[config.mk]
export PLATFORM = ihp-sg13g2
export DESIGN_NAME = execute_stage_flat
export DESIGN_NICKNAME = d
export VERILOG_FILES = /design/src/rtl/execute_stage_if.sv /design/src/rtl/execute_stage.sv /design/src/flat_wrapper.sv
export SDC_FILE = /design/constraint.sdc
export NUM_CORES = 1
export LEC_CHECK = 0
export BUFFER_PORTS_ARGS = -buffer_cell sg13g2_buf_4
export CORE_MARGIN = 17
export CORE_UTILIZATION = 40
export CTS_CLUSTER_SIZE = 4
export DETAILED_ROUTE_END_ITERATION = 8
export PLACE_DENSITY = 0.57
export SLEW_MARGIN = 40
export SYNTH_ARGS = -nofsm -noshare
export SYNTH_HDL_FRONTEND = slang
export SYNTH_SLANG_ARGS = --single-unit
export TNS_END_PERCENT = 30
[constraint.sdc]
create_clock -name clk -period 7.8 [get_ports clk]
set_clock_uncertainty 0.05 [all_clocks]
set_input_delay 1.95 -clock clk [delete_from_list [all_inputs] [get_ports clk]]
set_output_delay 1.95 -clock clk [all_outputs]
set_load 0.01 [all_outputs]
[src/rtl/execute_stage_if.sv]
// Register-fetch / execute / writeback handshake bundle for the rvga
// integer execute stage. The master side is the register-fetch and
// writeback environment; the execute stage itself uses the slave side.
interface execute_stage_if #(
    parameter int width_p          = 32,
    parameter int reg_addr_width_p = 5
);
    logic                        rfetch_execute_v;
    logic [reg_addr_width_p-1:0] rfetch_execute_rs1;
    logic [reg_addr_width_p-1:0] rfetch_execute_rs2;
    logic [reg_addr_width_p-1:0] rfetch_execute_rd;
    logic [width_p-1:0]          rfetch_execute_rs1_data;
    logic [width_p-1:0]          rfetch_execute_rs2_data;
    logic [width_p-1:0]          rfetch_execute_imm_data;
    logic                        rfetch_execute_imm_v;
    logic [2:0]                  rfetch_execute_artop;
    logic                        rfetch_execute_alt_art;
    logic                        execute_rfetch_stall;

    logic                        writeback_execute_rd_w_v;
    logic [reg_addr_width_p-1:0] writeback_execute_rd;
    logic [width_p-1:0]          writeback_execute_rd_data;

    logic                        execute_writeback_v;
    logic [reg_addr_width_p-1:0] execute_writeback_rd;
    logic                        execute_writeback_rd_w_v;
    logic [width_p-1:0]          execute_writeback_rd_data;

    modport master (
        output rfetch_execute_v, rfetch_execute_rs1, rfetch_execute_rs2,
               rfetch_execute_rd, rfetch_execute_rs1_data, rfetch_execute_rs2_data,
               rfetch_execute_imm_data, rfetch_execute_imm_v, rfetch_execute_artop,
               rfetch_execute_alt_art,
               writeback_execute_rd_w_v, writeback_execute_rd, writeback_execute_rd_data,
        input  execute_rfetch_stall,
               execute_writeback_v, execute_writeback_rd, execute_writeback_rd_w_v,
               execute_writeback_rd_data
    );

    modport slave (
        input  rfetch_execute_v, rfetch_execute_rs1, rfetch_execute_rs2,
               rfetch_execute_rd, rfetch_execute_rs1_data, rfetch_execute_rs2_data,
               rfetch_execute_imm_data, rfetch_execute_imm_v, rfetch_execute_artop,
               rfetch_execute_alt_art,
               writeback_execute_rd_w_v, writeback_execute_rd, writeback_execute_rd_data,
        output execute_rfetch_stall,
               execute_writeback_v, execute_writeback_rd, execute_writeback_rd_w_v,
               execute_writeback_rd_data
    );
endinterface

[src/rtl/execute_stage.sv]
// rvga integer execute stage: two-level operand bypass, RV32I ALU, and a
// 1-bit-per-cycle iterative shifter that stalls register-fetch while busy.
module execute_stage #(
    parameter int width_p          = 32,
    parameter int reg_addr_width_p = 5
) (
    input  logic           clk,
    input  logic           rst,
    execute_stage_if.slave bus
);
    typedef enum logic {IDLE, SHIFT} state_t;

    state_t                      state_q;
    logic [4:0]                  cnt_q;
    logic [width_p-1:0]          sh_q;
    logic                        left_q;
    logic                        arith_q;
    logic [reg_addr_width_p-1:0] rd_pend_q;

    logic                        v_q;
    logic [reg_addr_width_p-1:0] rd_q;
    logic                        rd_w_v_q;
    logic [width_p-1:0]          rd_data_q;

    logic [width_p-1:0]          op_a;
    logic [width_p-1:0]          op_b;
    logic [width_p-1:0]          result_d;
    logic [width_p-1:0]          sh_d;
    logic                        is_shift;
    logic [4:0]                  shamt;

    // Operand resolution: our own output register beats the writeback stage,
    // which beats the (possibly stale) regfile data.
    always_comb begin
        op_a = bus.rfetch_execute_rs1_data;
        if (v_q && rd_w_v_q && rd_q == bus.rfetch_execute_rs1)
            op_a = rd_data_q;
        else if (bus.writeback_execute_rd_w_v && bus.writeback_execute_rd == bus.rfetch_execute_rs1
                 && bus.rfetch_execute_rs1 != '0)
            op_a = bus.writeback_execute_rd_data;

        op_b = bus.rfetch_execute_rs2_data;
        if (v_q && rd_w_v_q && rd_q == bus.rfetch_execute_rs2)
            op_b = rd_data_q;
        else if (bus.writeback_execute_rd_w_v && bus.writeback_execute_rd == bus.rfetch_execute_rs2
                 && bus.rfetch_execute_rs2 != '0)
            op_b = bus.writeback_execute_rd_data;
        if (bus.rfetch_execute_imm_v)
            op_b = bus.rfetch_execute_imm_data;
    end

    assign shamt    = op_b[4:0];
    assign is_shift = (bus.rfetch_execute_artop == 3'b001) || (bus.rfetch_execute_artop == 3'b101);

    // Single-cycle ALU; shifts only land here with shamt=0, so they pass A through.
    always_comb begin
        result_d = '0;
        case (bus.rfetch_execute_artop)
            3'b000:  result_d = (bus.rfetch_execute_alt_art && !bus.rfetch_execute_imm_v)
                                ? op_a - op_b : op_a + op_b;
            3'b010:  result_d = {{(width_p-1){1'b0}}, $signed(op_a) < $signed(op_b)};
            3'b011:  result_d = {{(width_p-1){1'b0}}, op_a < op_b};
            3'b100:  result_d = op_a ^ op_b;
            3'b110:  result_d = op_a | op_b;
            3'b111:  result_d = op_a & op_b;
            default: result_d = op_a;
        endcase
    end

    // One-bit shift step of the iterative shifter.
    always_comb begin
        if (left_q)
            sh_d = {sh_q[width_p-2:0], 1'b0};
        else
            sh_d = {arith_q & sh_q[width_p-1], sh_q[width_p-1:1]};
    end

    // Control FSM plus registered writeback outputs.
    always_ff @(posedge clk or negedge rst) begin
        if (!rst) begin
            state_q   <= IDLE;
            cnt_q     <= '0;
            sh_q      <= '0;
            left_q    <= 1'b0;
            arith_q   <= 1'b0;
            rd_pend_q <= '0;
            v_q       <= 1'b0;
            rd_q      <= '0;
            rd_w_v_q  <= 1'b0;
            rd_data_q <= '0;
        end else begin
            v_q <= 1'b0;
            case (state_q)
                IDLE: begin
                    if (bus.rfetch_execute_v) begin
                        if (is_shift && shamt != 5'd0) begin
                            sh_q      <= op_a;
                            cnt_q     <= shamt;
                            left_q    <= (bus.rfetch_execute_artop == 3'b001);
                            arith_q   <= bus.rfetch_execute_alt_art;
                            rd_pend_q <= bus.rfetch_execute_rd;
                            state_q   <= SHIFT;
                        end else begin
                            v_q       <= 1'b1;
                            rd_q      <= bus.rfetch_execute_rd;
                            rd_w_v_q  <= (bus.rfetch_execute_rd != '0);
                            rd_data_q <= result_d;
                        end
                    end
                end
                SHIFT: begin
                    sh_q  <= sh_d;
                    cnt_q <= cnt_q - 5'd1;
                    if (cnt_q == 5'd1) begin
                        v_q       <= 1'b1;
                        rd_q      <= rd_pend_q;
                        rd_w_v_q  <= (rd_pend_q != '0);
                        rd_data_q <= sh_d;
                        state_q   <= IDLE;
                    end
                end
                default: state_q <= IDLE;
            endcase
        end
    end

    assign bus.execute_rfetch_stall      = (state_q == SHIFT);
    assign bus.execute_writeback_v       = v_q;
    assign bus.execute_writeback_rd      = rd_q;
    assign bus.execute_writeback_rd_w_v  = rd_w_v_q;
    assign bus.execute_writeback_rd_data = rd_data_q;
endmodule
[src/flat_wrapper.sv]
// flat-port wrapper written by rule: the top's interface ports become plain ports
module execute_stage_flat 
#(
    parameter int width_p          = 32,
    parameter int reg_addr_width_p = 5
)
  (clk, rst, bus_rfetch_execute_v, bus_rfetch_execute_rs1, bus_rfetch_execute_rs2, bus_rfetch_execute_rd, bus_rfetch_execute_rs1_data, bus_rfetch_execute_rs2_data, bus_rfetch_execute_imm_data, bus_rfetch_execute_imm_v, bus_rfetch_execute_artop, bus_rfetch_execute_alt_art, bus_writeback_execute_rd_w_v, bus_writeback_execute_rd, bus_writeback_execute_rd_data, bus_execute_rfetch_stall, bus_execute_writeback_v, bus_execute_writeback_rd, bus_execute_writeback_rd_w_v, bus_execute_writeback_rd_data);
  execute_stage_if #(.width_p(width_p), .reg_addr_width_p(reg_addr_width_p)) bus_i ();
  input  logic clk;
  input  logic rst;
  input wire logic [$bits(bus_i.rfetch_execute_v)-1:0] bus_rfetch_execute_v;
  input wire logic [$bits(bus_i.rfetch_execute_rs1)-1:0] bus_rfetch_execute_rs1;
  input wire logic [$bits(bus_i.rfetch_execute_rs2)-1:0] bus_rfetch_execute_rs2;
  input wire logic [$bits(bus_i.rfetch_execute_rd)-1:0] bus_rfetch_execute_rd;
  input wire logic [$bits(bus_i.rfetch_execute_rs1_data)-1:0] bus_rfetch_execute_rs1_data;
  input wire logic [$bits(bus_i.rfetch_execute_rs2_data)-1:0] bus_rfetch_execute_rs2_data;
  input wire logic [$bits(bus_i.rfetch_execute_imm_data)-1:0] bus_rfetch_execute_imm_data;
  input wire logic [$bits(bus_i.rfetch_execute_imm_v)-1:0] bus_rfetch_execute_imm_v;
  input wire logic [$bits(bus_i.rfetch_execute_artop)-1:0] bus_rfetch_execute_artop;
  input wire logic [$bits(bus_i.rfetch_execute_alt_art)-1:0] bus_rfetch_execute_alt_art;
  input wire logic [$bits(bus_i.writeback_execute_rd_w_v)-1:0] bus_writeback_execute_rd_w_v;
  input wire logic [$bits(bus_i.writeback_execute_rd)-1:0] bus_writeback_execute_rd;
  input wire logic [$bits(bus_i.writeback_execute_rd_data)-1:0] bus_writeback_execute_rd_data;
  output wire logic [$bits(bus_i.execute_rfetch_stall)-1:0] bus_execute_rfetch_stall;
  output wire logic [$bits(bus_i.execute_writeback_v)-1:0] bus_execute_writeback_v;
  output wire logic [$bits(bus_i.execute_writeback_rd)-1:0] bus_execute_writeback_rd;
  output wire logic [$bits(bus_i.execute_writeback_rd_w_v)-1:0] bus_execute_writeback_rd_w_v;
  output wire logic [$bits(bus_i.execute_writeback_rd_data)-1:0] bus_execute_writeback_rd_data;
  assign bus_i.rfetch_execute_v = bus_rfetch_execute_v;
  assign bus_i.rfetch_execute_rs1 = bus_rfetch_execute_rs1;
  assign bus_i.rfetch_execute_rs2 = bus_rfetch_execute_rs2;
  assign bus_i.rfetch_execute_rd = bus_rfetch_execute_rd;
  assign bus_i.rfetch_execute_rs1_data = bus_rfetch_execute_rs1_data;
  assign bus_i.rfetch_execute_rs2_data = bus_rfetch_execute_rs2_data;
  assign bus_i.rfetch_execute_imm_data = bus_rfetch_execute_imm_data;
  assign bus_i.rfetch_execute_imm_v = bus_rfetch_execute_imm_v;
  assign bus_i.rfetch_execute_artop = bus_rfetch_execute_artop;
  assign bus_i.rfetch_execute_alt_art = bus_rfetch_execute_alt_art;
  assign bus_i.writeback_execute_rd_w_v = bus_writeback_execute_rd_w_v;
  assign bus_i.writeback_execute_rd = bus_writeback_execute_rd;
  assign bus_i.writeback_execute_rd_data = bus_writeback_execute_rd_data;
  assign bus_execute_rfetch_stall = bus_i.execute_rfetch_stall;
  assign bus_execute_writeback_v = bus_i.execute_writeback_v;
  assign bus_execute_writeback_rd = bus_i.execute_writeback_rd;
  assign bus_execute_writeback_rd_w_v = bus_i.execute_writeback_rd_w_v;
  assign bus_execute_writeback_rd_data = bus_i.execute_writeback_rd_data;
  execute_stage #(.width_p(width_p), .reg_addr_width_p(reg_addr_width_p)) u_core (.clk(clk), .rst(rst), .bus(bus_i));
endmodule
==> impl_metrics.toml <==
[placement]
port_buffers = 196
placed_area_mm2 = 0.02350
post-dp-hpwl_um = 53950
post-place-ws_ns = 1.646
gp_congestion = 0.5457
dpl.cell_count = 1955

[synthesis]
synth_top_area_share = 0.1927
yosys_most_used_dff = "dfrbpq_1"
synth_common_cells = "o21ai_1, nor2_1, nand2_1"
synth_compound_area_frac = 0.2744
synth_cell_types = 36
netlist_top_cells_area = "dfrbpq_1, mux2_1, o21ai_1"
post-synth-top-count-cell = "o21ai_1"
ys_ff_latch = 84
synth_simple_gate_area_frac = 0.2918
synth_top_cell_by_area = "dfrbpq_1"
syn_inst = 1813
synth_nets = 1970
avgSynthCellArea_um2 = 11.78
synth_comb_area_leader = "simple AND/OR/NAND/NOR gates"
synth_area_mm2 = 0.02136
ys_seq_area_frac = 0.1927
muxShareOfSynthArea = 0.09600
synth-warning-count = 1
synth_xor_area_frac = 0.04078

[finish]
nets = 2131
diodes = 0
drive_gt1_frac = 0.1174
area_growth_pct = 13.83
design_area_mm2 = 0.02431
fin_util = 0.4652
instances_no_fill = 1984

[grt]
grt_max_degree = 17
antenna_found_initial = 0
grtUsageTotal = 0.1183
gr-total-overflow = 0
grt_pass1_wl_um = 97060
grt_pass1_vias = 13648

[route]
dr.pass1.iters = 5
drcViolationCount = 0
num_vias = 13806
via_per_inst = 6.959
first_iter_violations = 937
ant_nets = 0
wl_um = 64370
wl_per_cell_um = 32.44

[power_and_ir_drop]
leakage_nw = 1866
powerDensity_mw_per_mm2 = 101.7
ir_drop_v = 0.002620
finalPower_mw = 2.472

[clocking]
path_clk_slew_ns = 0.03
postCtsHoldBufs = 0
ctsResizeCount = 0
cts_tree = "built"
cts_setup_buffers = 0
numCtsBuffers = 17
clock_latency_ns = 0.31
clockBufferDepth = 2
cts_sinks = 84
ctsRootBufferMaster = "buf_8"
htree_num_levels = 4

[worst_setup_path]
cp-end-kind = "flop"
worstSetupPathType = "in2reg"
required_ns = 7.94
worstRegToRegCells = 20
critPathLaunchType = "input port"
worstPathArrival_ns = 6.19
path_max_fanout = 8

[min_path]
min_path_type = "reg2reg"
hold_depth = 2

[floorplanning]
ioPinCount = 197
coreArea_mm2 = 0.05225
die_w_um = 265.1
initial_core_util = 0.4087
rows = 60
dieArea_mm2 = 0.07026
die_h_um = 265.1
nWellTaps = 0

[sta]
worst_pin_slew_ns = 0.9873
post-route-period-util = 0.7763
setup_slack_ns = 1.745
drv_slew = 0
hold_ws_ns = 0.2428
timing.final.crit_period_ns = 6.055
slew_headroom = 0.6062
drv_fanout = 1
hold_violations = 0
finalSetupViolations = 0
tns_ns = 0
timing.fmax_ghz = 0.1651
rsz0062_at_grt = "false"

[status]
status = "finished, violations left"
violations = "fanout limit"

[flow_run]
maxCapViolCount = 0
area by class of cell:
type                       count  area [µm²]
clock buffer                  17       749.3
timing repair buffer         363        4057
sequential                    84        4115
inverter                      57       310.3
clock inverter                12       65.32
multi-input combinational   1451       15010
fill                        3307       27940
final timing paths:
check	from	to	slack, ns
max	bus_rfetch_execute_rs2[3]	u_core.bus.execute_writeback_rd_data[22]	1.74
min	u_core.left_q	u_core.left_q	0.24
max reg2reg	u_core.bus.execute_writeback_rd[3]	u_core.bus.execute_writeback_rd_data[22]	3.17
min reg2reg	u_core.left_q	u_core.left_q	0.24
max in group asynchronous	rst	u_core.bus.execute_writeback_rd_data[14]	4.68
min in group asynchronous	rst	u_core.bus.execute_writeback_rd_data[31]	1.83
worst max-delay path, cell delays in order:
cell,delay (ns)
buf_4,0.06
xor2_1,0.10
nor4_1,0.80
a21oi_2,0.38
buf_1,0.21
a21o_1,0.16
buf_1,0.16
o21ai_1,0.19
a221oi_1,0.12
nor3_1,0.28
nor4_2,0.15
nor4_2,0.22
nor3_2,0.13
nor2_1,0.28
a221oi_1,0.21
or3_1,0.18
o21ai_1,0.08
xnor2_1,0.10
a221oi_1,0.17
mux2_1,0.13
a21o_1,0.09
power by group:
group	total [mW]	internal [mW]	switching [mW]
clock network	0.473	0.312	0.160
logic	1.02	0.448	0.575
registers	0.975	0.842	0.134
total	2.47	1.60	0.868
flip-flops by register name, indices dropped and copies added, names as in the netlist:
signal,flops
u_core.bus.execute_writeback_rd_w_v,1
u_core.bus.execute_writeback_rd_data,32
u_core.sh_q,32
u_core.bus.execute_writeback_rd,5
u_core.arith_q,1
u_core.bus.execute_rfetch_stall,1
u_core.rd_pend_q,5
u_core.bus.execute_writeback_v,1
u_core.cnt_q,5
u_core.left_q,1
layer usage:
metal / track usage / wire length, µm / up-vias / part of all wire
Metal5: 0 / 66 / - / 0.0010
Metal4: 0.003420 / 3145 / 11 / 0.049
Metal3: 0.2081 / 31640 / 496 / 0.49
Metal2: 0.2670 / 29510 / 6522 / 0.46
Metal1: - / - / 6777 / -
cells in the final DEF (no fill, tap or decap), types with 23 or more instances in the layout:
| cell | instances |
|---|---|
| o21ai_1 | 202 |
| dfrbpq_1 | 84 |
| a221oi_1 | 83 |
| nor2b_1 | 23 |
| nor3_1 | 47 |
| a21o_1 | 67 |
| and2_1 | 49 |
| mux2_1 | 113 |
| nand4_1 | 23 |
| nand2_1 | 180 |
| a22oi_1 | 33 |
| inv_1 | 69 |
| nor4_1 | 27 |
| a21oi_1 | 170 |
| nor2_1 | 191 |
| nand2b_1 | 30 |
| buf_4 | 196 |
| buf_1 | 167 |
| xnor2_1 | 53 |
| nand3_1 | 56 |
| or2_1 | 31 |
logic make-up after synthesis:
family	count (synthesis)
compound gates	560
xor+xnor	60
buf+inv	278
flops	84
mux	113
simple gates	718
Power figures use the tool's default switching activity.
